--- src/rtl/lb_pkg.sv ---
// rtl/lb_pkg.sv - shared types and helpers for the line buffer controller
//
// Purpose: state encoding for the controller FSM, a constant clog2 and the
// slice-offset helper used to address flattened multi-line buses.
// Ports: none (package).

package lb_pkg;

  typedef enum logic {
    ST_IDLE = 1'b0,
    ST_WR   = 1'b1
  } lb_state_e;

  // Bits needed to hold 0..value-1; never less than one bit so a
  // single-line configuration still gets a legal vector.
  function automatic int lb_clog2(input int value);
    int w;
    int v;
    w = 0;
    v = value - 1;
    while (v > 0) begin
      w = w + 1;
      v = v >>> 1;
    end
    return (w < 1) ? 1 : w;
  endfunction

  // Low bit of slice idx in a bus of equal-width slices.
  function automatic int lb_slice_lo(input int idx, input int width);
    return idx * width;
  endfunction

endpackage

--- src/rtl/linebuffer_ctrl.sv ---
// rtl/linebuffer_ctrl.sv - sequencer for single-port line RAMs producing vertical pixel columns
//
// Purpose: accepts a raster pixel stream, reads the stored column from all
// line RAMs, writes the shifted column back and presents a LINES-tall column.
// Ports:
//   clk, rst_n            clock, synchronous active-low reset
//   in_valid/in_ready     input pixel handshake
//   in_data, in_sof       input pixel and frame-start flag
//   ram_addr, ram_w_en    shared address/write enable for all line RAMs
//   ram_wdata, ram_rdata  per-RAM write data / registered read data (flattened)
//   out_valid/out_ready   output column handshake
//   out_data              column, slice 0 = newest pixel
//   out_eol, out_rows_ok  last column of line / window fully populated

module linebuffer_ctrl
  import lb_pkg::*;
#(
  parameter int DATA_WIDTH = 16,
  parameter int WIDTH      = 1920,
  parameter int LINES      = 3,
  parameter int ADDR_WIDTH = 11
) (
  input  logic                              clk,
  input  logic                              rst_n,
  input  logic                              in_valid,
  output logic                              in_ready,
  input  logic [DATA_WIDTH-1:0]             in_data,
  input  logic                              in_sof,
  output logic [ADDR_WIDTH-1:0]             ram_addr,
  output logic                              ram_w_en,
  output logic [(LINES-1)*DATA_WIDTH-1:0]   ram_wdata,
  input  logic [(LINES-1)*DATA_WIDTH-1:0]   ram_rdata,
  output logic                              out_valid,
  input  logic                              out_ready,
  output logic [LINES*DATA_WIDTH-1:0]       out_data,
  output logic                              out_eol,
  output logic                              out_rows_ok
);

  localparam int NUM_RAM = LINES - 1;
  localparam int ROW_W   = lb_clog2(LINES);
  localparam logic [ADDR_WIDTH-1:0] COL_MAX = ADDR_WIDTH'(WIDTH - 1);
  localparam logic [ROW_W-1:0]      ROW_MAX = ROW_W'(LINES - 1);

  lb_state_e                    state_q;
  logic [ADDR_WIDTH-1:0]        col_q, col_d;
  logic [ROW_W-1:0]             row_q, row_d;
  logic [DATA_WIDTH-1:0]        pix_q;
  logic                         out_valid_q;
  logic [LINES*DATA_WIDTH-1:0]  out_data_q;
  logic                         out_eol_q;
  logic                         out_rows_ok_q;
  logic                         accept;

  // Only accept when the output register is guaranteed free by the time
  // the following WR cycle loads it.
  assign in_ready = rst_n && (state_q == ST_IDLE) && (!out_valid_q || out_ready);
  assign accept   = in_valid && in_ready;

  // A frame-start pixel must read column 0 in its accept cycle, before
  // col_q has been forced to zero.
  assign ram_addr = (accept && in_sof) ? '0 : col_q;
  assign ram_w_en = rst_n && (state_q == ST_WR);

  // Write-back shifts the column down one line: new pixel into RAM 0,
  // RAM k-1 contents into RAM k.
  assign ram_wdata[lb_slice_lo(0, DATA_WIDTH) +: DATA_WIDTH] = pix_q;
  for (genvar k = 1; k < NUM_RAM; k++) begin : g_shift
    assign ram_wdata[lb_slice_lo(k, DATA_WIDTH) +: DATA_WIDTH] =
      ram_rdata[lb_slice_lo(k - 1, DATA_WIDTH) +: DATA_WIDTH];
  end

  // Column wrap; row saturates once enough lines are stored.
  always_comb begin
    col_d = col_q + ADDR_WIDTH'(1);
    row_d = row_q;
    if (col_q == COL_MAX) begin
      col_d = '0;
      if (row_q != ROW_MAX) begin
        row_d = row_q + ROW_W'(1);
      end
    end
  end

  always_ff @(posedge clk) begin
    if (!rst_n) begin
      state_q       <= ST_IDLE;
      col_q         <= '0;
      row_q         <= '0;
      pix_q         <= '0;
      out_valid_q   <= 1'b0;
      out_data_q    <= '0;
      out_eol_q     <= 1'b0;
      out_rows_ok_q <= 1'b0;
    end else begin
      case (state_q)
        ST_IDLE: begin
          if (out_valid_q && out_ready) begin
            out_valid_q <= 1'b0;
          end
          if (accept) begin
            pix_q   <= in_data;
            state_q <= ST_WR;
            if (in_sof) begin
              col_q <= '0;
              row_q <= '0;
            end
          end
        end
        ST_WR: begin
          out_valid_q   <= 1'b1;
          out_data_q    <= {ram_rdata, pix_q};
          out_eol_q     <= (col_q == COL_MAX);
          out_rows_ok_q <= (row_q == ROW_MAX);
          col_q         <= col_d;
          row_q         <= row_d;
          state_q       <= ST_IDLE;
        end
        default: state_q <= ST_IDLE;
      endcase
    end
  end

  assign out_valid   = out_valid_q;
  assign out_data    = out_data_q;
  assign out_eol     = out_eol_q;
  assign out_rows_ok = out_rows_ok_q;

endmodule

--- config.mk ---
export PLATFORM = ihp-sg13g2
export DESIGN_NAME = linebuffer_ctrl
export DESIGN_NICKNAME = d
export VERILOG_FILES = /design/src/rtl/lb_pkg.sv /design/src/rtl/linebuffer_ctrl.sv
export SDC_FILE = /design/constraint.sdc
export NUM_CORES = 1
export LEC_CHECK = 0
export ABC_AREA = 1
export BUFFER_PORTS_ARGS = -buffer_cell sg13g2_buf_2
export CAP_MARGIN = 20
export CORE_ASPECT_RATIO = 0.8
export CORE_MARGIN = 25
export CORE_UTILIZATION = 50
export DETAILED_ROUTE_END_ITERATION = 10
export HOLD_SLACK_MARGIN = 0.12
export PLACE_DENSITY_LB_ADDON = 0.2
export SLEW_MARGIN = 20
export SYNTH_ARGS = -nofsm -noshare
export SYNTH_HDL_FRONTEND = slang
export SYNTH_SLANG_ARGS = --single-unit
--- constraint.sdc ---
create_clock -name clk -period 1.48 [get_ports clk]
set_clock_uncertainty 0.05 [all_clocks]
set_input_delay 0.148 -clock clk [delete_from_list [all_inputs] [get_ports clk]]
set_output_delay 0.148 -clock clk [all_outputs]
set_load 0.05 [all_outputs]
==> results.cfg, run 1 <==
[layout]
num-nets-final = 756
drive_above_1_share_pct = 24.6
final_util_pct = 78.9
fin_cells = 716
num_antenna_cells = 0
design_area_um2 = 9790
syn2layout_area_growth_pct = 51.8

[power_and_ir_drop]
p_clk_share_pct = 28.1
vdd_drop_max_uv = 16500
switchingPower_mw = 1.02
swShare_pct = 19.8
combPwrFrac_pct = 11.7
power-per-cell-area_nw_per_um2 = 527
intPower_mw = 4.14
leakage_nw = 237
pwr-share-seq_pct = 60.2
total_power_mw = 5.16

[logic_synthesis]
synth_warnings = 1
ys_ff_latch = 81
synth_area_um2 = 6450
syn_area_per_cell_um2 = 16.0
syn-instance-count = 404
synth_cell_types = 19
yosysSeqAreaShare_pct = 61.5

[sta]
min_period_ns = 1.38
hold_viol_final = 0
worst_pin_slew_ns = 0.237
setup_viol = 0
slew_headroom_pct = 90.5
drv_fanout = 1
slew_violations = 0
fin_tns_setup_ns = 0
timing.fmax_mhz = 724
rsz0062_at_grt = yes
period_share_pct = 93.4
worst_slack_ns = 0.0983
fin_worst_hold_slack_ns = 0.163

[clocking]
cts_buffer_depth = 2
cts_sinks = 81
clock_latency_ns = 0.33
cts_max_level = 4
numCtsBuffers = 17
cts_tree = done
root_buffer = buf_4
path_clk_slew_ns = 0.04

[floorplan]
dieArea_um2 = 26800
die_y_um = 152
core.rowCount = 26
dieWidth_um = 177
coreArea_um2 = 12400
initial_core_util_pct = 52.0
io_pins = 149
nWellTaps = 0

[global_route]
globalRouteTotalUtil_pct = 8.72
grt_max_degree = 17
grt_overflow_total = 0
antenna_found_initial = 0
grt_pass1_wl_um = 26100
grt_pass1_vias = 3676

[worst_setup_path]
crit_arrival_ns = 1.18
critPathKind = input port to output port
reg2reg_depth = 7
crit_fanout = 7
crit_start = rst_n
r2r-end = out_data[29]$_SDFFE_PN0P_
worst_setup_path_start_kind = input port
r2r_setup_slack_ns = 0.11
required_ns = 1.28
endpoint = ram_addr[0]
cp-end-kind = output port
rr_startpoint = state_q$_SDFF_PP0_

[route]
drt-vias-per-instance = 4.99
drc = 0
drtPass1Iterations = 4
drtAntennaViolNets = 0
routed_wl_um = 17600
vias = 3573
drtIter0Drc = 236
avgRoutedWirePerCell_um = 24.6

[placed_design]
hpwlAfterDp_um = 12600
globalplace.congestion = 0.593
placed_area_um2 = 8320
port_buffers = 148
pre_cts_ws_ns = 0.198
placed_cells = 626

[min_path]
hp-class = input port to flop
min_from = in_valid

[flow_run]
drv_cap = 0

[run_status]
status = complete, but fails checks
violations = max-fanout violations
==> cell families (layout without fill, tap and decap cells) <==
| logic type | after synthesis | after routing | share of synthesized area, % |
|---|---|---|---|
| compound gates | 101 | 101 | 14.5 |
| xor+xnor | 1 | 1 | 0.225 |
| buf+inv | 103 | 335 | 9.76 |
| flops | 81 | 81 | 61.5 |
| other cells | 1 | 81 | 0.113 |
| simple gates | 117 | 117 | 13.9 |
==> layout make-up <==
cell class                 instances  area [µm²]
timing repair buffer             233        2520
sequential                        81        3970
multi-input combinational        219        1850
tie                               81         588
clock inverter                    15        81.6
fill                             524        2620
clock buffer                      17         392
inverter                          70         385
==> per-layer routing <==
layer / track usage [%] / wire length (µm) / vias to the layer above
Metal2: 22.4 / 9640 / 1655
Metal1: - / - / 1849
Metal5: 0 / 0 / -
Metal3: 13.1 / 7470 / 69
Metal4: 0.310 / 490 / 0
==> synthesized netlist by cell type <==
master / n / area, µm²
tiehi: 1 / 7.26
a22oi_1: 6 / 65.1
nand4_1: 3 / 32.7
o21ai_1: 68 / 617
a21oi_1: 26 / 236
nor2b_2: 1 / 12.7
nor2_1: 28 / 203
nand2_1: 70 / 508
buf_4: 1 / 14.5
buf_2: 1 / 9.07
nor3_1: 6 / 54.4
buf_1: 31 / 225
nand3_1: 4 / 36.3
xnor2_1: 1 / 14.5
nand2_2: 2 / 21.8
dfrbpq_1: 81 / 3970
a21oi_2: 1 / 14.5
nor2b_1: 3 / 27.2
inv_1: 70 / 381
==> worst max-delay path: stages <==
cell and delay (ns):
dlygate4sd3_1 0.34, buf_2 0.10, nand2_2 0.07, a21oi_2 0.08, nand2_2 0.06, nor2b_2 0.08, buf_4 0.12, nor2_1 0.06
buf_4 0.12
==> cells in the final DEF, fill, tap and decap left out <==
cell / instances
buf_2: 140
inv_1: 83
dfrbpq_1: 81
tiehi: 81
nand2_1: 70
o21ai_1: 68
dlygate4sd3_1: 54
nor2_1: 28
buf_1: 27
a21oi_1: 26
buf_8: 16
buf_4: 13
a22oi_1: 6
nor3_1: 5
nand3_1: 4
nor2b_1: 3
nand4_1: 3
inv_2: 2
nand2_2: 2
a21oi_2: 1
nor2b_2: 1
nor3_2: 1
xnor2_1: 1
==> repair_timing <==
action | CTS | global route
hold buffers | 54 | 0
resized for setup | 2 | 15
endpoints found under the hold margin | 53 | 0
pin swaps | 0 | 1
setup endpoints to repair | 8 | 16
setup buffers | 2 | 2
==> registers in the layout, summed over array words and instances (netlist names) <==
register,count
out_eol,1
out_data,48
state_q,1
pix_q,16
col_q,11
out_valid,1
out_rows_ok,1
row_q,2
==> power groups by stage <==
stage	clock network (mW)	logic, mW	registers [mW]
finish	1.45	0.606	3.10
global route	1.57	0.649	3.11
CTS	1.47	0.590	3.10
global placement	0	0.494	3.13
detailed placement	0	0.500	3.13
floorplan	0	0.188	3.26
==> worst min-delay path by stage <==
stage,depth (start not counted),slack [ns],endpoint
floorplan,2,0.20,out_data[16]$_SDFFE_PN0P_
global placement,2,0.23,out_data[10]$_SDFFE_PN0P_
finish,4,0.16,pix_q[9]$_SDFFE_PN0P_
global route,4,0.18,pix_q[9]$_SDFFE_PN0P_
CTS,4,0.16,pix_q[9]$_SDFFE_PN0P_
detailed placement,2,0.23,out_data[10]$_SDFFE_PN0P_
Power figures use the tool's default switching activity.
==> run 2: changes to the inputs <==
--- a/config.mk
+++ b/config.mk
@@ -11,6 +11,7 @@
 export CORE_ASPECT_RATIO = 0.8
 export CORE_MARGIN = 25
 export CORE_UTILIZATION = 50
+export CTS_CLUSTER_DIAMETER = 200
 export DETAILED_ROUTE_END_ITERATION = 10
 export HOLD_SLACK_MARGIN = 0.12
 export PLACE_DENSITY_LB_ADDON = 0.2
==> constraint.sdc (replaced) <==
create_clock -name clk -period 1.8 [get_ports clk]
set_clock_uncertainty 0.05 [all_clocks]
set_input_delay 0.18 -clock clk [delete_from_list [all_inputs] [get_ports clk]]
set_output_delay 0.18 -clock clk [all_outputs]
set_load 0.02 [all_outputs]
==> results.cfg, run 2 (same netlist as run 1, synthesis figures left out) <==
[placed_design]
pre_cts_ws_ns = 0.330
placed_cells = 623
globalplace.congestion = 0.595
port_buffers = 148
hpwlAfterDp_um = 12400

[sta]
fin_worst_hold_slack_ns = 0.204
worst_pin_slew_ns = 0.243
worst_slack_ns = 0.217
slew_violations = 0
drv_fanout = 1
rsz0062_at_grt = no
setup_viol = 0
slew_headroom_pct = 90.3
fin_tns_setup_ns = 0
min_period_ns = 1.58
timing.fmax_mhz = 632
period_share_pct = 87.9
hold_viol_final = 0

[route]
drtAntennaViolNets = 0
drtPass1Iterations = 4
vias = 3463
avgRoutedWirePerCell_um = 24.4
drc = 0
drt-vias-per-instance = 4.88
routed_wl_um = 17300
drtIter0Drc = 202

[clocking]
cts_buffer_depth = 2
cts_max_level = 4
cts_tree = done
cts_sinks = 81
numCtsBuffers = 17
root_buffer = buf_4
clock_latency_ns = 0.33
path_clk_slew_ns = 0.03

[worst_setup_path]
critPathKind = flop to output port
worst_setup_path_start_kind = flop
crit_fanout = 8
critPathSlowestCell = dfrbpq_1
slowest_delay_ns = 0.24
required_ns = 1.57
crit_arrival_ns = 1.35
cp-end-kind = output port
crit_chain = inv_1 -> nand2_2 -> a21oi_2 -> nand2_2 -> nor2b_2 -> buf_2 -> nor2_1 -> buf_2

[power_and_ir_drop]
vdd_drop_max_uv = 6640
p_clk_share_pct = 28.6
combPwrFrac_pct = 9.5
intPower_mw = 3.39
power-per-cell-area_nw_per_um2 = 428
swShare_pct = 17.7
switchingPower_mw = 0.732
pwr-share-seq_pct = 61.9
leakage_nw = 244

[floorplan]
die_y_um = 152
dieArea_um2 = 26800
dieWidth_um = 177
core.rowCount = 26
nWellTaps = 0
initial_core_util_pct = 52.0
io_pins = 149
coreArea_um2 = 12400

[layout]
multiInputGateArea_um2 = 1840
fin_cells = 709
largest_register_ffs = 48
seq_area_um2 = 3970
final_cell_mix = buf_2, inv_1, dfrbpq_1, tiehi, nand2_1
num_antenna_cells = 0
drive_above_1_share_pct = 24.0
mostFrequentLayoutCell = buf_2
nFillCells = 526
syn2layout_area_growth_pct = 49.6
num-nets-final = 749

[global_route]
grt_max_degree = 17
grt_pass1_wl_um = 26400
globalRouteTotalUtil_pct = 8.76
grt_pass1_vias = 3675
grt_overflow_total = 0
antenna_found_initial = 0

[min_path]
hp-class = input port to flop

[run_status]
violations = max-fanout violations
status = complete, but fails checks

[flow_run]
drv_cap = 0
run 2: cell count changes in the layout (fill, tap and decap cells not counted), moves of 2 or more:
cell | previous run | this run
buf_2 | 140 | 149
inv_2 | 2 | 0
buf_1 | 27 | 24
buf_4 | 13 | 1
inv_1 | 83 | 85
run 2: final cells by class:
cell class	instances	share of cell area (%)
inverters	70	3.95
multi-input cells	219	19.1
repair buffers	226	24.8
tie cells	81	6.09
clock buffers	17	4.06
flip-flops and latches	81	41.1
clock inverters	15	0.847
run 2: final timing paths:
| path | startpoint | end | slack, ns | cells after the start |
|---|---|---|---|---|
| worst max-delay path | state_q$_SDFF_PP0_ | ram_addr[0] | 0.22 | 8 |
| worst min-delay path | in_sof | col_q[7]$_SDFFE_PN0P_ | 0.20 | 5 |
| worst max register to register | state_q$_SDFF_PP0_ | out_data[37]$_SDFFE_PN0P_ | 0.27 | 7 |
| worst min register to register | out_data[4]$_SDFFE_PN0P_ | out_data[4]$_SDFFE_PN0P_ | 0.24 | 2 |
run 2: worst max-delay path: cells and delay by family (launching register included):
| family | cells | cell delay (ns) |
|---|---|---|
| buffers and inverters | 3 | 0.36 |
| AND/OR/NAND/NOR | 4 | 0.33 |
| flip-flops | 1 | 0.24 |
| AO/OA/AOI/OAI | 1 | 0.08 |
run 2: repair_timing:
action                                 CTS  global route
gates resized for setup                  0             1
hold buffers                            53             0
setup endpoints to repair                0             7
setup buffers                            0             1
endpoints found under the hold margin   52             0
run 2: metrics by stage:
step / cell area (µm²) / power (mW) / util [%]
2_1_floorplan: 7030 / 2.74 / -
3_3_place_gp: 8300 / 2.88 / 66.9
3_5_place_dp: 8300 / 2.89 / 66.9
4_1_cts: 9640 / 4.14 / 77.7
5_1_grt: 9650 / 4.26 / 77.7
6_report: 9650 / 4.13 / 77.7
run 2: power groups by stage:
stage                     logic (mW)  clock network, mW  registers, mW
final                          0.390               1.18           2.55
after global routing           0.428               1.28           2.56
after CTS                      0.382               1.21           2.55
after detailed placement       0.311                  0           2.58
after global placement         0.306                  0           2.58
after floorplan                0.130                  0           2.61
run 2: routing by layer:
layer   routed length (µm)  track usage [%]  vias up  share of wire (%)
Metal1                   -                -     1836                  -
Metal2                9660             22.8     1554                 56
Metal3                7190             13.1       73                 42
Metal4                 412            0.114        0                2.4
Metal5                   0                0        -                  0
==> run 3: changes to the inputs <==
--- a/config.mk
+++ b/config.mk
@@ -8,9 +8,11 @@
 export ABC_AREA = 1
 export BUFFER_PORTS_ARGS = -buffer_cell sg13g2_buf_2
 export CAP_MARGIN = 20
+export CELL_PAD_IN_SITES_DETAIL_PLACEMENT = 1
+export CELL_PAD_IN_SITES_GLOBAL_PLACEMENT = 1
 export CORE_ASPECT_RATIO = 0.8
-export CORE_MARGIN = 25
-export CORE_UTILIZATION = 50
+export CORE_MARGIN = 20
+export CORE_UTILIZATION = 41
 export CTS_CLUSTER_DIAMETER = 200
 export DETAILED_ROUTE_END_ITERATION = 10
 export HOLD_SLACK_MARGIN = 0.12
==> results.cfg, run 3 (same netlist as run 1, synthesis figures left out) <==
[clocking]
numCtsBuffers = 17
root_buffer = buf_8
cts_buffer_depth = 2
cts_tree = done
path_clk_slew_ns = 0.03
cts_sinks = 81
cts_max_level = 4
clock_latency_ns = 0.29

[layout]
num-nets-final = 747
final_cell_mix = buf_2, inv_1, dfrbpq_1, tiehi, nand2_1
drive_above_1_share_pct = 24.2
mostFrequentLayoutCell = buf_2
final_util_pct = 67.5
largest_register_ffs = 48
syn2layout_area_growth_pct = 54.8
num_antenna_cells = 0
design_area_um2 = 9980

[global_route]
grt.busiest_layer = Metal2
globalRouteTotalUtil_pct = 10.1
grt_pass1_vias = 3869
grt_pass1_wl_um = 30800
grt_util_metal3_pct = 13.7
metal4_usage_pct = 0.0816
grt_overflow_total = 0
antenna_found_initial = 0
grt_max_degree = 17
use_metal2_pct = 28.5

[floorplan]
core.rowCount = 28
coreArea_um2 = 14800
io_pins = 149
dieWidth_um = 180
initial_core_util_pct = 43.6
nWellTaps = 0
dieArea_um2 = 27400
die_y_um = 152

[worst_setup_path]
worst_setup_path_start_kind = input port
crit_fanout = 8
cp-end-kind = flop
critPathKind = input port to flop
required_ns = 1.91
crit_arrival_ns = 1.79

[route]
wl_metal4_um = 437
drtIter0Drc = 231
vias = 3660
drtAntennaViolNets = 0
routed_wl_um = 20700
drtPass1Iterations = 4
dr_wl_metal3_um = 8000
drt-vias-per-instance = 5.18
avgRoutedWirePerCell_um = 29.2
drc = 0
metal2Wirelength_um = 12200

[power_and_ir_drop]
power-per-cell-area_nw_per_um2 = 497
vdd_drop_max_uv = 7500
total_power_mw = 4.96
leakage_nw = 291

[sta]
slew_headroom_pct = 90.1
fin_worst_hold_slack_ns = 0.246
hold_viol_final = 0
rsz0062_at_grt = no
min_period_ns = 1.68
period_share_pct = 93.3
worst_pin_slew_ns = 0.247
drv_fanout = 1
slew_violations = 0
timing.fmax_mhz = 595
fin_tns_setup_ns = 0
setup_viol = 0

[placed_design]
placed_area_um2 = 8300
hpwlAfterDp_um = 13400
globalplace.congestion = 0.581
port_buffers = 148

[run_status]
violations = max-fanout violations
status = complete, but fails checks

[flow_run]
drv_cap = 0

[min_path]
hp-class = flop to flop
[run 3: repair_timing]
item / CTS / global route
resized for setup: 0 / 2
endpoints found under the setup margin: 0 / 9
hold buffers: 52 / 0
hold endpoints to repair: 50 / 0
setup buffers: 0 / 0
[run 3: per-stage QoR]
| step | cells | setup WS (ns) |
|---|---|---|
| 2_1_floorplan | 484 | 0.537 |
| 6_report | 707 | 0.121 |
| 5_1_grt | 707 | 0.0247 |
| 4_1_cts | 707 | 0.0903 |
| 3_5_place_dp | 623 | 0.329 |
| 3_3_place_gp | 623 | 0.399 |
[run 3: path summary, 6_finish.rpt]
path / from / depth (start not counted) / slack [ns] / end
min reg2reg: out_data[15]$_SDFFE_PN0P_ / 2 / 0.25 / out_data[15]$_SDFFE_PN0P_
min: out_data[15]$_SDFFE_PN0P_ / 2 / 0.25 / out_data[15]$_SDFFE_PN0P_
max reg2reg: state_q$_SDFF_PP0_ / 8 / 0.22 / pix_q[1]$_SDFFE_PN0P_
max: rst_n / 8 / 0.12 / pix_q[1]$_SDFFE_PN0P_
[run 3: power breakdown]
group,internal [mW],switching [mW]
registers,2.53,0.0293
clock network,1.35,0.642
logic,0.171,0.235
total,4.06,0.907
[run 3: cell type report]
type	instances	area (µm²)
Clock buffer	17	749
Clock inverter	15	81.6
Fill cell	990	4800
Inverter	70	381
Multi-Input combinational cell	219	1840
Sequential cell	81	3970
Tie cell	81	588
Timing Repair Buffer	224	2370
[run 3: per-layer routing]
layer | vias to the layer above | share of wire, %
Metal1 | 1839 | -
Metal2 | 1763 | 59
Metal3 | 58 | 39
Metal4 | 0 | 2.1
Metal5 | - | 0
[run 3: worst max-delay path, cell delays in order]
cell,delay [ns]
dlygate4sd3_1,0.35
buf_2,0.11
buf_1,0.18
buf_2,0.19
buf_1,0.21
o21ai_1,0.10
a21oi_1,0.08
dlygate4sd3_1,0.40
